==> src/rtl/alu_issue_ctrl.sv <==
// alu_issue_ctrl: sequential issue/writeback controller in front of a combinational ALU.
// Accepts one instruction per IDLE cycle (valid/ready). Operands come from a 16-entry
// register file, with R0 hard-wired to zero. The controller drives the ALU inputs,
// captures the ALU result and writes it back to the register file or to the PC.
// Each instruction takes three cycles: IDLE -> EXEC -> WB.
//
// Ports:
//   clk, rst_n        clock (rising edge), asynchronous active-low reset
//   instr_valid/ready instruction handshake
//   instr[31:0]       [31:28] op, [27:24] rd, [23:20] ra, [19:16] rb, [15] use_imm, [14:0] imm
//   alu_op/a/b/pc     registered ALU inputs; alu_pc is the current PC + 1
//   alu_r             ALU result (combinational, from the ALU)
//   pc                architectural program counter
//   busy              high whenever the controller is not in IDLE
//   illegal           one-cycle pulse while an op 14/15 retires
//
// Optional feature ALU_ISSUE_TRACE_EN adds the retire trace outputs
// retire_valid, retire_rd, retire_data and retire_pc. They are valid during WB.
module alu_issue_ctrl #(
  parameter int unsigned bit_width  = 32,
  parameter int unsigned NREGS_LOG2 = 4
) (
  input  logic                 clk,
  input  logic                 rst_n,
  input  logic                 instr_valid,
  output logic                 instr_ready,
  input  logic [31:0]          instr,
  output logic [3:0]           alu_op,
  output logic [bit_width-1:0] alu_a,
  output logic [bit_width-1:0] alu_b,
  output logic [bit_width-1:0] alu_pc,
  input  logic [bit_width-1:0] alu_r,
  output logic [bit_width-1:0] pc,
  output logic                 busy,
  output logic                 illegal
`ifdef ALU_ISSUE_TRACE_EN
  ,
  output logic                 retire_valid,
  output logic [3:0]           retire_rd,
  output logic [bit_width-1:0] retire_data,
  output logic [bit_width-1:0] retire_pc
`endif
);

  localparam int unsigned NREGS = 2 ** NREGS_LOG2;
  localparam int unsigned IMM_W = 15;

  typedef struct packed {
    logic [3:0]       op;
    logic [3:0]       rd;
    logic [3:0]       ra;
    logic [3:0]       rb;
    logic             use_imm;
    logic [IMM_W-1:0] imm;
  } instr_t;

  typedef enum logic [1:0] {S_IDLE, S_EXEC, S_WB} state_t;

  state_t               state_q, state_d;
  instr_t               dec;
  logic                 accept_c;
  logic [3:0]           op_q, rd_q;
  logic [bit_width-1:0] result_q;
  logic [bit_width-1:0] regs [NREGS];
  logic [bit_width-1:0] rd_a_c, rd_b_c;
  logic [bit_width-1:0] pc_inc_c;

  assign dec      = instr_t'(instr);
  assign pc_inc_c = pc + bit_width'(1);

  // Register 0 always reads as zero.
  assign rd_a_c = (dec.ra == 4'd0) ? '0 : regs[dec.ra];
  assign rd_b_c = (dec.rb == 4'd0) ? '0 : regs[dec.rb];

  // Compute the next state. An instruction is accepted only in IDLE.
  always_comb begin
    state_d  = state_q;
    accept_c = 1'b0;
    case (state_q)
      S_IDLE: begin
        if (instr_valid && instr_ready) begin
          accept_c = 1'b1;
          state_d  = S_EXEC;
        end
      end
      S_EXEC:  state_d = S_WB;
      S_WB:    state_d = S_IDLE;
      default: state_d = S_IDLE;
    endcase
  end

  // State, datapath and registered outputs.
  always_ff @(posedge clk or negedge rst_n) begin
    if (!rst_n) begin
      state_q     <= S_IDLE;
      op_q        <= '0;
      rd_q        <= '0;
      result_q    <= '0;
      pc          <= '0;
      alu_op      <= '0;
      alu_a       <= '0;
      alu_b       <= '0;
      alu_pc      <= '0;
      instr_ready <= 1'b1;
      busy        <= 1'b0;
      illegal     <= 1'b0;
      for (int i = 0; i < int'(NREGS); i++) regs[i] <= '0;
`ifdef ALU_ISSUE_TRACE_EN
      retire_valid <= 1'b0;
      retire_rd    <= '0;
      retire_data  <= '0;
      retire_pc    <= '0;
`endif
    end else begin
      state_q     <= state_d;
      instr_ready <= (state_d == S_IDLE);
      busy        <= (state_d != S_IDLE);
      illegal     <= 1'b0;
`ifdef ALU_ISSUE_TRACE_EN
      retire_valid <= 1'b0;
      retire_rd    <= '0;
      retire_data  <= '0;
      retire_pc    <= '0;
`endif
      case (state_q)
        S_IDLE: begin
          if (accept_c) begin
            op_q   <= dec.op;
            rd_q   <= dec.rd;
            alu_op <= dec.op;
            alu_a  <= rd_a_c;
            alu_b  <= dec.use_imm ? bit_width'(dec.imm) : rd_b_c;
            alu_pc <= pc_inc_c;
          end
        end
        S_EXEC: begin
          result_q <= alu_r;
          // WB-cycle flags are registered here so that they line up with WB.
          illegal  <= (op_q[3:1] == 3'b111);
`ifdef ALU_ISSUE_TRACE_EN
          retire_valid <= 1'b1;
          retire_rd    <= (op_q >= 4'd12) ? 4'hF : rd_q;
          retire_data  <= alu_r;
          retire_pc    <= (op_q == 4'd12 || op_q == 4'd13) ? alu_r : pc_inc_c;
`endif
        end
        S_WB: begin
          if (op_q <= 4'd11) begin
            if (rd_q != 4'd0) regs[rd_q] <= result_q;
            pc <= pc_inc_c;
          end else if (op_q <= 4'd13) begin
            pc <= result_q;
          end else begin
            pc <= pc_inc_c;
          end
        end
        default: ;
      endcase
    end
  end

endmodule
==> config.mk <==
export PLATFORM = ihp-sg13g2
export DESIGN_NAME = alu_issue_ctrl
export DESIGN_NICKNAME = d
export VERILOG_FILES = /design/src/rtl/alu_issue_ctrl.sv
export SDC_FILE = /design/constraint.sdc
export NUM_CORES = 1
export LEC_CHECK = 0
export BUFFER_PORTS_ARGS = -buffer_cell sg13g2_buf_1
export CORE_UTILIZATION = 47
export DETAILED_ROUTE_END_ITERATION = 7
export PLACE_DENSITY = 0.66
export SLEW_MARGIN = 20
export SYNTH_ARGS = -nofsm -noshare
export SYNTH_HDL_FRONTEND = slang
export SYNTH_SLANG_ARGS = --single-unit
export TNS_END_PERCENT = 30
==> constraint.sdc <==
create_clock -name clk -period 2.5 [get_ports clk]
set_input_delay 0.5 -clock clk [delete_from_list [all_inputs] [get_ports clk]]
set_output_delay 0.5 -clock clk [all_outputs]
set_load 0.05 [all_outputs]
Word-level counts from Yosys, hierarchy flattened
Index checks and enable logic that the tools add are counted.
{"block": "word_totals", "regBits": 685, "inputBits": 67, "out_inout_bits": 135, "elab_cells": 69}
{"block": "classes", "add_sub_neg": 1, "magnitude_cmp": 6, "eq_ne": 3, "n_mux": 19, "bitwise": 3, "n_reduce_logical": 10}
{"operator": "512-bit bitwise mux", "n": 1}
{"operator": "32-bit two-way mux", "n": 10}
{"operator": "32-bit binary-select mux with 4-bit select", "n": 2}
{"operator": "32-bit demux with 4-bit select", "n": 1}
{"operator": "32-bit by 1-bit adder with 32-bit output, second input constant", "n": 1}
{"operator": "5-bit greater-or-equal comparator, second input constant", "n": 3}
{"operator": "4-bit inverter with 5-bit output", "n": 3}
{"operator": "4-bit <= comparator, second input constant", "n": 2}
{"operator": "4-bit zero test", "n": 2}
{"operator": "5-bit by 1-bit less-than comparator with 1-bit output, second input constant", "n": 1}
{"operator": "2-bit zero test", "n": 2}
{"operator": "2-bit one-hot mux with 2 select lines", "n": 1}
{"operator": "4-bit nonzero test", "n": 1}
{"operator": "3-bit equality test, second input constant", "n": 1}
{"operator": "1-bit two-way mux", "n": 3}
{"operator": "3-bit AND reduction", "n": 1}
{"operator": "2-bit by 1-bit equality test with 1-bit output, second input constant", "n": 1}
{"operator": "2-bit equality test, second input constant", "n": 1}
{"operator": "1-bit logical AND", "n": 2}
{"operator": "2-bit two-way mux", "n": 1}
{"operator": "2-bit AND reduction", "n": 1}
{"operator": "2-bit nonzero test", "n": 1}

Longest topological paths before layout
Gate-level depths: netlist (run 1).
{"block": "logic_depth", "ltp_word": 6, "depth_mapped": 9, "ltp_nobuf": 6}

Worst setup path after synthesis (run 1)
OpenSTA, ideal clock, no wires.
{"block": "synth_timing", "path_kind": "in2reg", "start": "input port instr[16]", "end": "register alu_b[10]", "setup_ps": 126, "t_arrival_ps": 1456, "t_required_ps": 2374, "path_slack_ps": 918, "stages": 7, "n_path_buf": 4, "path_cell_list": "buf_2 buf_4 buf_4 buf_2 mux4_1 a21oi_1 o21ai_1"}
{"block": "synth_between", "elab_chain_len": 6, "word_cells_on_any_way": 7, "cone_classes": "mux: 5; bitwise: 1; reduce/logical: 1"}
{"element": "start: declaration", "line_no": "27", "text": "input logic [31:0] instr,"}
{"element": "4-bit inverter with 5-bit output (implied by the code)", "line_no": "73", "text": "assign rd_b_c = (dec.rb == 4'd0) ? '0 : regs[dec.rb];"}
{"element": "32-bit binary-select mux with 4-bit select", "line_no": "73"}
{"element": "32-bit two-way mux (implied by the code) (2 in a row)", "line_no": "73"}
{"element": "32-bit two-way mux *", "line_no": "73"}
{"element": "32-bit two-way mux *", "line_no": "132", "text": "alu_b <= dec.use_imm ? bit_width'(dec.imm) : rd_b_c;"}
{"element": "end signal: assignment", "line_no": "132"}
{"element": "end: declaration", "line_no": "30", "text": "output logic [bit_width-1:0] alu_b,"}
Every way passes the cells marked *; elsewhere a longest branch is shown, timed or not. The select of a mux whose other input is x is not followed.
A chain may end at the register's enable or synchronous reset.

Final worst setup path (run 1)
{"block": "layout_timing", "start": "register state_q[1]", "end": "register regs[138] (netlist bit)"}
{"block": "layout_between", "elab_chain_len": 2}
{"element": "start: declaration", "line_no": "59", "text": "state_t state_q, state_d;"}
{"element": "start signal: assignment", "line_no": "115", "text": "state_q <= state_d;"}
{"element": "2-bit equality test", "line_no": "125", "text": "case (state_q)"}
{"element": "3-bit AND reduction (no source line)"}
{"element": "end signal: indexed assignment", "line_no": "149", "text": "if (rd_q != 4'd0) regs[rd_q] <= result_q;"}
{"element": "end: declaration", "line_no": "64", "text": "logic [bit_width-1:0] regs [NREGS];"}
No other way between the ends.

==> metrics.cfg, run 1 <==
[drt]
wl_metal4_mm = 4.97
drt_wl_total_mm = 141
drc = 0
drtIter0Drc = 1681
drt-metal2-wl_mm = 70.9
route.metal3.wl_mm = 65.4
antenna_left = 0
wl_per_cell_um = 45.3
vias = 23890
dr.pass1.iters = 5
vias_per_cell = 7.66

[sta]
fmax_ghz = 0.466
max-slew-margin-rel_pct = 61.7
worst_pin_slew_ns = 0.961
hold_viol_final = 0
timing.final.crit_share_pct = 85.9
setup_violations = 0
skew_ns = 0.00933
drv_fanout = 2
whs_ns = 0.280
slew_viol_final = 0
fin_crit_ns = 2.15
rsz0062_at_grt = no
fin_tns_setup_ns = 0

[die]
tap_cells = 0
die_area_mm2 = 0.157
rows = 95
ios = 202
die_w_um = 397
die_y_um = 397
fp.coreArea_mm2 = 0.130
start_util_pct = 47.4

[synth]
yosysUniqueCellTypes = 35
yosys-top-cells-count = mux2_1, dfrbpq_1, o21ai_1
yosys_warnings = 1
ys_top_cells_by_area = dfrbpq_1, mux2_1, mux4_1
synth-main-ff-cell = dfrbpq_1
ys_ff_latch = 653
netlist.area_leader.share_pct = 52.0
yosysSeqAreaShare_pct = 52.0
yosysMostFrequentCell = mux2_1
synth_area_mm2 = 0.0615
synthCells = 2626
avgSynthCellArea_um2 = 23.4
synth_nets = 2693
synth_top_area_cell = dfrbpq_1

[clock_tree]
cts_made_buffers = 99
cts.clk_slew.worst_paths_ns = 0.03
cts.hold.buffers_added = 0
cts_sinks = 653
clockBufferDepth = 3
cts_tree = built
cts_root_buf = buf_16
cts_max_level = 4
insertion_delay_ns = 0.35
cts_setup_buffers = 0
cts-resized-gates = 0

[worst_setup_path]
cp_data_arrival_time_ns = 2.37
worstSetupStartpointType = flip-flop
cp_max_fo = 8
crit_path_end_kind = flip-flop
critPathRequiredTime_ns = 2.72
worst_r2r_path_depth = 6
crit_type = reg -> reg

[place]
numPortBuffers = 201
dpl.hpwl_mm = 108
place_area_mm2 = 0.0640
gp_congestion = 0.545

[hold_path]
hp-class = reg -> reg
min_path_cells = 2

[pwr]
ir_worst_vdd_v = 0.0130
power.leakage_nw = 4320
power_density_mw_per_mm2 = 600

[global_route]
grt_max_degree = 17
grt_pass1_wl_mm = 208
grtUsageTotal_pct = 11.4
grt-ovfl-total = 0
grt_pass1_vias = 24718
antenna_found_initial = 0

[finish]
drive_gt1_share_pct = 6.86
multi_input_area_mm2 = 0.0262
finalNetCount = 3173
regArea_mm2 = 0.0320
fillers = 6531
area_delta_synth_final_pct = 12.4
fin_area_mm2 = 0.0691

[outcome]
status = finished with violations
violations = max-fanout violations

[run]
cap_viol_max_count = 0

==> worst paths after layout <==
| kind | from | end | slack [ns] |
|---|---|---|---|
| hold reg to reg | alu_pc[29] | alu_pc[29] | 0.28 |
| setup reg to reg | state_q[1] | regs[138] | 0.35 |
| max in group asynchronous | rst_n | result_q[31] | 1.08 |
| min in group asynchronous | rst_n | regs[71] | 0.72 |
| hold / removal | alu_pc[29] | alu_pc[29] | 0.28 |
| setup / recovery | state_q[1] | regs[138] | 0.35 |
==> area by class of cell <==
| class | instances | share of cell area [%] |
|---|---|---|
| multi-input combinational | 1593 | 37.9 |
| clock buffer | 114 | 7.45 |
| timing repair buffer | 708 | 8.00 |
| sequential | 653 | 46.3 |
| inverter | 51 | 0.402 |
| antenna | 1 | 0.00787 |
==> metrics by stage <==
step / setup slack (ns) / std cells / util (%) / total power [mW]
2_1_floorplan: 0.918 / 2626 / - / 28.6
3_5_place_dp: 0.264 / 3005 / 49.3 / 31.7
4_1_cts: 0.400 / 3119 / 53.3 / 41.5
3_3_place_gp: 0.299 / 3005 / 49.3 / 31.3
6_report: 0.353 / 3120 / 53.3 / 41.5
5_1_grt: 0.313 / 3119 / 53.3 / 42.9
==> cells in the final DEF (no fill, tap or decap), types with 7 or more instances in the layout <==
master,count
a22oi_1,111
or3_1,9
nor2b_1,34
and3_1,14
buf_8,10
nand3_1,44
nor2_1,28
nor4_1,7
or4_1,8
nand4_1,19
dfrbpq_1,653
and2_1,7
buf_2,63
mux2_1,660
nor3_1,16
a21oi_1,23
mux4_1,178
o21ai_1,184
nand3b_1,12
xnor2_1,25
nand2_1,140
inv_1,51
buf_16,113
a221oi_1,33
buf_4,18
buf_1,618
nand2b_1,13
==> critical path, stage by stage (launching register included) <==
cell	delay (ns)
dfrbpq_1	0.20
nor2b_2	0.16
nand2_1	0.10
or3_1	0.20
nor2_1	0.74
buf_2	0.41
mux2_1	0.21
==> cell families (layout without fill, tap and decap cells) <==
kind of cell,count (synthesis),after routing,synth area share [%]
multiplexers,838,838,30.5
flip-flops,653,653,52.0
buffers and inverters,380,873,5.39
AND/OR/NAND/NOR,367,367,5.43
AO/OA/AOI/OAI,357,357,5.92
XOR/XNOR,31,31,0.732
other,0,1,0
==> power by group <==
| part | total [mW] | internal (mW) | switching [mW] |
|---|---|---|---|
| sequential | 22.2 | 19.9 | 2.32 |
| clock | 9.83 | 6.58 | 3.25 |
| combinational | 9.47 | 4.48 | 4.99 |
| total | 41.5 | 30.9 | 10.6 |
==> layer usage <==
metal / GRT usage, % / share of wire (%)
Metal3: 19.0 / 46
Metal4: 0.210 / 3.5
Metal5: 0 / 0.025
Metal2: 27.3 / 50
==> flip-flops by register name, indices dropped and copies added, names as in the netlist, 2 cells and up <==
signal / cells
pc: 32
result_q: 32
alu_b: 32
alu_pc: 32
op_q: 4
state_q: 2
regs: 480
rd_q: 4
alu_a: 32
No activity file was read; power rests on OpenSTA's default activity.
==> run 2, diff against run 1 <==
--- a/config.mk
+++ b/config.mk
@@ -5,6 +5,7 @@
 export SDC_FILE = /design/constraint.sdc
 export NUM_CORES = 1
 export LEC_CHECK = 0
+export ABC_AREA = 1
 export BUFFER_PORTS_ARGS = -buffer_cell sg13g2_buf_1
 export CORE_UTILIZATION = 47
 export DETAILED_ROUTE_END_ITERATION = 7
==> run 2 against run 1 <==
Net effect: highest routed layer unchanged; critical path depth is 11 higher; wire length is 14% higher; the run still ends with max-fanout violations unresolved; total power is 6.7% lower; worst setup slack worse by 0.27 ns; cell count is 53% higher.
==> metrics.cfg, run 2 <==
[global_route]
grtUsageTotal_pct = 13.2
antenna_found_initial = 2
grt_max_degree = 17
grt_pass1_vias = 31134
grt_pass1_wl_mm = 237
grt-ovfl-total = 0

[sta]
rsz0062_at_grt = yes
worst_pin_slew_ns = 0.682
skew_ns = 0.00934
drv_fanout = 1
timing.final.crit_share_pct = 96.8
slew_viol_final = 0
layout_setup_ws_ns = 0.0806
whs_ns = 0.285
max-slew-margin-rel_pct = 72.8
fin_crit_ns = 2.42
hold_viol_final = 0
fmax_ghz = 0.413
setup_violations = 0

[synth]
synth_nets = 4147
yosysMostFrequentCell = o21ai_1
yosys_warnings = 1
netlist.area_leader.share_pct = 52.5
synth-main-ff-cell = dfrbpq_1
yosys-top-cells-count = o21ai_1, nand2_1, dfrbpq_1
yosysUniqueCellTypes = 27
yosysSeqAreaShare_pct = 52.5
ys_ff_latch = 653
ys_top_cells_by_area = dfrbpq_1, o21ai_1, nand2_1
synthCells = 4080
synth_area_mm2 = 0.0609
avgSynthCellArea_um2 = 14.9
synth_top_area_cell = dfrbpq_1

[finish]
final-instance-count-excl-fill = 4772
drive_gt1_share_pct = 5.28
fin_area_mm2 = 0.0708
largest_register_ffs = 480
final_common_cell = o21ai_1
fillers = 7090
finalNetCount = 4826
largest-register = regs
antenna_cells = 0
area_delta_synth_final_pct = 16.2
final_cell_mix = o21ai_1, buf_1, nand2_1, dfrbpq_1, a21oi_1

[clock_tree]
cts.clk_slew.worst_paths_ns = 0.03
cts_sinks = 653
cts_root_buf = buf_16
cts_max_level = 4
cts_tree = built
insertion_delay_ns = 0.35
cts_made_buffers = 99
cts.hold.buffers_added = 0
clockBufferDepth = 3

[die]
fp.coreArea_mm2 = 0.128
rows = 94
tap_cells = 0
die_area_mm2 = 0.156
start_util_pct = 47.7
ios = 202
die_w_um = 395
die_y_um = 395

[worst_setup_path]
path_buf_inv = 4
crit_type = reg -> reg
cp_max_fo = 6
critPathTopFamily = simple AND/OR/NAND/NOR gates
max_stage_delay_ns = 0.19
crit_path_frequent_cell = nor3_2
worstSetupStartpointType = flip-flop
cp_data_arrival_time_ns = 2.65
crit_path_end_kind = flip-flop
critPathRequiredTime_ns = 2.73
crit_chain = nand3_1 -> nor3_2 -> nand4_1 -> nor3_2 -> nand4_1 -> nor3_2 -> nand4_1 -> buf_2 -> nor3_2 -> nand4_1 -> buf_2 -> nor3_2 -> buf_8 -> buf_1 -> xnor2_1 -> o21ai_1 -> o21ai_1
slowest_stage = dfrbpq_2

[pwr]
p_int_mw = 27.9
clock_power_share_pct = 25.6
p_sw_share_pct = 27.9
power_density_mw_per_mm2 = 547
combPwrFrac_pct = 22.0
power.leakage_nw = 3950
p_seq_share_pct = 52.4
switching_power_mw = 10.8
p_total_mw = 38.7
ir_worst_vdd_v = 0.0113

[drt]
drtIter0Drc = 2548
dr.pass1.iters = 5
drt_wl_total_mm = 161
antenna_left = 0
wl_per_cell_um = 33.7
vias_per_cell = 6.85
vias = 32706
drc = 0

[outcome]
violations = max-fanout violations
status = finished with violations

[place]
place_inst = 4641
dpl.hpwl_mm = 124
gp_congestion = 0.494
pre_cts_ws_ns = -0.102
numPortBuffers = 201
place_area_mm2 = 0.0655

[hold_path]
hp-class = reg -> reg

[run]
cap_viol_max_count = 0

run 2: routing by layer:
layer	routed length, µm	vias up	GRT usage (%)
Metal5	252	-	0
Metal1	-	15749	-
Metal2	77300	15571	31.3
Metal4	10900	30	0.885
Metal3	72500	1356	21.3
run 2: worst register-to-register path, delay by kind of cell, from the launching register on:
kind                      cells  stage delay [ns]
buffers and inverters         4             0.41
AOI/OAI and AO/OA             2             0.17
and+or+nand+nor              10             1.46
DFF                           1             0.19
xor gates and xnor gates      1             0.08
run 2: cells by family (layout without fill, tap and decap cells):
logic type      count (synthesis)  in the layout  synth area share (%)
simple gates                  997            997                  12.5
buf+inv                       662           1354                  7.09
flops                         653            653                  52.5
mux                            27             27                 0.804
compound gates               1722           1722                  26.6
xor+xnor                       19             19                 0.453
run 2: repair_timing:
| item | CTS | global route |
|---|---|---|
| gates resized for setup | 0 | 6 |
| setup buffers | 3 | 14 |
| hold endpoints to repair | 0 | 0 |
| endpoints found under the setup margin | 9 | 13 |
| pin swaps | 2 | 13 |
run 2: cell type report:
type	instances	area [µm²]	area share, %
clock buffers	114	5150	7.28
inverters	285	1550	2.19
multi-input cells	2765	24600	34.8
flip-flops and latches	653	32000	45.2
repair buffers	955	7460	10.5
run 2: through the flow:
step | setup TNS [ns] | utilization, %
after CTS | 0 | 55.3
final | 0 | 55.4
after global routing | -1.19 | 55.4
after global placement | -0.0237 | 51.2
after floorplan | 0 | -
after detailed placement | -0.460 | 51.2
run 2: worst paths after layout:
kind	start	slack [ns]	cells after the start	to
setup / recovery	pc[2]	0.08	17	pc[28]
hold / removal	regs[271]	0.28	2	regs[271]
setup reg to reg	pc[2]	0.08	17	pc[28]
hold reg to reg	regs[271]	0.28	2	regs[271]
max in group asynchronous	rst_n	1.18	5	alu_a[0]
min in group asynchronous	rst_n	0.66	2	regs[221]
run 2: power groups by stage:
stage / registers (mW) / logic, mW / clock network [mW]
after floorplan: 21.4 / 4.22 / 0
after global placement: 20.3 / 8.30 / 0
after detailed placement: 20.4 / 8.43 / 0
after CTS: 20.3 / 8.48 / 9.90
after global routing: 20.5 / 9.34 / 10.3
final: 20.3 / 8.53 / 9.90
==> run 3, diff against run 2 <==
--- a/config.mk
+++ b/config.mk
@@ -7,9 +7,9 @@
 export LEC_CHECK = 0
 export ABC_AREA = 1
 export BUFFER_PORTS_ARGS = -buffer_cell sg13g2_buf_1
-export CORE_UTILIZATION = 47
+export CORE_UTILIZATION = 35
+export CTS_BUF_LIST = sg13g2_buf_4
 export DETAILED_ROUTE_END_ITERATION = 7
-export PLACE_DENSITY = 0.66
 export SLEW_MARGIN = 20
 export SYNTH_ARGS = -nofsm -noshare
 export SYNTH_HDL_FRONTEND = slang
==> run 3 against run 2 <==
Net effect: the run still ends with max-fanout violations unresolved; clock power decreased by 44%; sequential power about the same; maximum frequency increased by 2.7%; wire length increased by 1.7%; worst setup slack improved by 0.064 ns; utilization decreased by 15 points; clock-buffer cell count increased by 63; global-route usage decreased by 3.0 points.
==> metrics.cfg, run 3 (same netlist as run 2, synthesis figures left out) <==
[worst_setup_path]
worst_r2r_path_depth = 16
crit_path_end_kind = flip-flop
crit_type = reg -> reg
critPathRequiredTime_ns = 2.98
worstSetupStartpointType = flip-flop
cp_data_arrival_time_ns = 2.83
cp_max_fo = 5

[sta]
max-slew-margin-rel_pct = 79.5
hold_viol_final = 0
fin_crit_ns = 2.35
setup_violations = 0
fmax_ghz = 0.425
rsz0062_at_grt = yes
slew_viol_final = 0
skew_ns = 0.0282
worst_pin_slew_ns = 0.515
drv_fanout = 1
timing.final.crit_share_pct = 94.2

[die]
ios = 202
rows = 109
start_util_pct = 35.5
die_y_um = 452
fp.coreArea_mm2 = 0.172
tap_cells = 0
die_w_um = 452
die_area_mm2 = 0.204

[drt]
drc = 0
dr.pass1.iters = 5
drt_wl_total_mm = 164
drtIter0Drc = 2206
antenna_left = 0
vias = 32806
wl_per_cell_um = 33.3
vias_per_cell = 6.67

[clock_tree]
cts_tree = built
cts_sinks = 653
cts_max_level = 5
clockBufferDepth = 4
cts_made_buffers = 167
insertion_delay_ns = 0.61
cts_root_buf = buf_4
cts.clk_slew.worst_paths_ns = 0.05

[finish]
final_common_cell = o21ai_1
fin_area_mm2 = 0.0690
final_cell_mix = o21ai_1, buf_1, nand2_1, dfrbpq_1, a21oi_1
antenna_cells = 0
largest-register = regs
finalNetCount = 4919
drive_gt1_share_pct = 6.66
area_delta_synth_final_pct = 13.4
largest_register_ffs = 480

[global_route]
antenna_found_initial = 1
grt_pass1_vias = 31706
grt_pass1_wl_mm = 241
grtUsageTotal_pct = 10.1
grt_max_degree = 17
grt-ovfl-total = 0

[pwr]
p_total_mw = 34.4
power_density_mw_per_mm2 = 498
power.leakage_nw = 6680
ir_worst_vdd_v = 0.0276

[outcome]
violations = max-fanout violations
status = finished with violations

[place]
numPortBuffers = 201
dpl.hpwl_mm = 128
gp_congestion = 0.521
place_area_mm2 = 0.0654

[hold_path]
hp-class = in -> reg
min_path_cells = 3

[run]
cap_viol_max_count = 0

run 3: layer usage:
| layer | global-route usage (%) | wire length, µm |
|---|---|---|
| Metal4 | 0.335 | 8790 |
| Metal5 | 0.0267 | 413 |
| Metal3 | 17.7 | 78900 |
| Metal2 | 22.8 | 75600 |
run 3: final cells by class:
cell class,count,area (µm²)
multi-input cells,2765,24600
fillers,10842,103000
flip-flops and latches,653,32000
repair buffers,980,7950
clock buffers,177,2570
inverters,285,1550
clock inverters,62,370
run 3: per-stage QoR:
stage / cells / setup TNS [ns] / utilization [%] / hold slack (ns) / setup slack, ns
after floorplan: 4080 / 0 / - / 0.268 / 0.0116
after global placement: 4637 / 0 / 38.1 / 0.278 / 0.0335
after detailed placement: 4637 / 0 / 38.1 / 0.281 / 0.00583
after CTS: 4891 / 0 / 40.0 / 0.00380 / 0.0851
after global routing: 4922 / -0.542 / 40.2 / 0.000444 / -0.0863
final: 4922 / 0 / 40.2 / 0.107 / 0.145
run 3: what timing repair did:
action	CTS	global route
setup endpoints to repair	1	10
hold buffers	13	21
pin swaps	1	11
setup buffers	2	10
endpoints found under the hold margin	13	21
resized for setup	0	4
run 3: path summary, 6_finish.rpt:
path	startpoint	slack [ns]	to
worst max register to register	pc[1]	0.15	pc[28]
worst min register to register	regs[400]	0.29	regs[400]
min in group asynchronous	rst_n	0.55	regs[17]
worst min-delay path	alu_r[12]	0.11	result_q[12]
max in group asynchronous	rst_n	1.28	result_q[7]
worst max-delay path	pc[1]	0.15	pc[28]
run 3: critical path: stages (launching register included):
cell,delay (ns)
dfrbpq_1,0.19
nand3_1,0.13
nor3_2,0.15
nand4_1,0.18
nor3_2,0.12
nand4_1,0.14
buf_2,0.12
nor3_2,0.13
nand4_1,0.12
buf_2,0.11
nor3_2,0.10
nand4_1,0.19
nor3_2,0.19
buf_2,0.13
xnor2_1,0.08
o21ai_1,0.10
o21ai_1,0.05
run 3: report_power, final:
part	switching (mW)	internal, mW
registers	1.45	18.8
logic	6.11	2.49
clock network	2.84	2.69
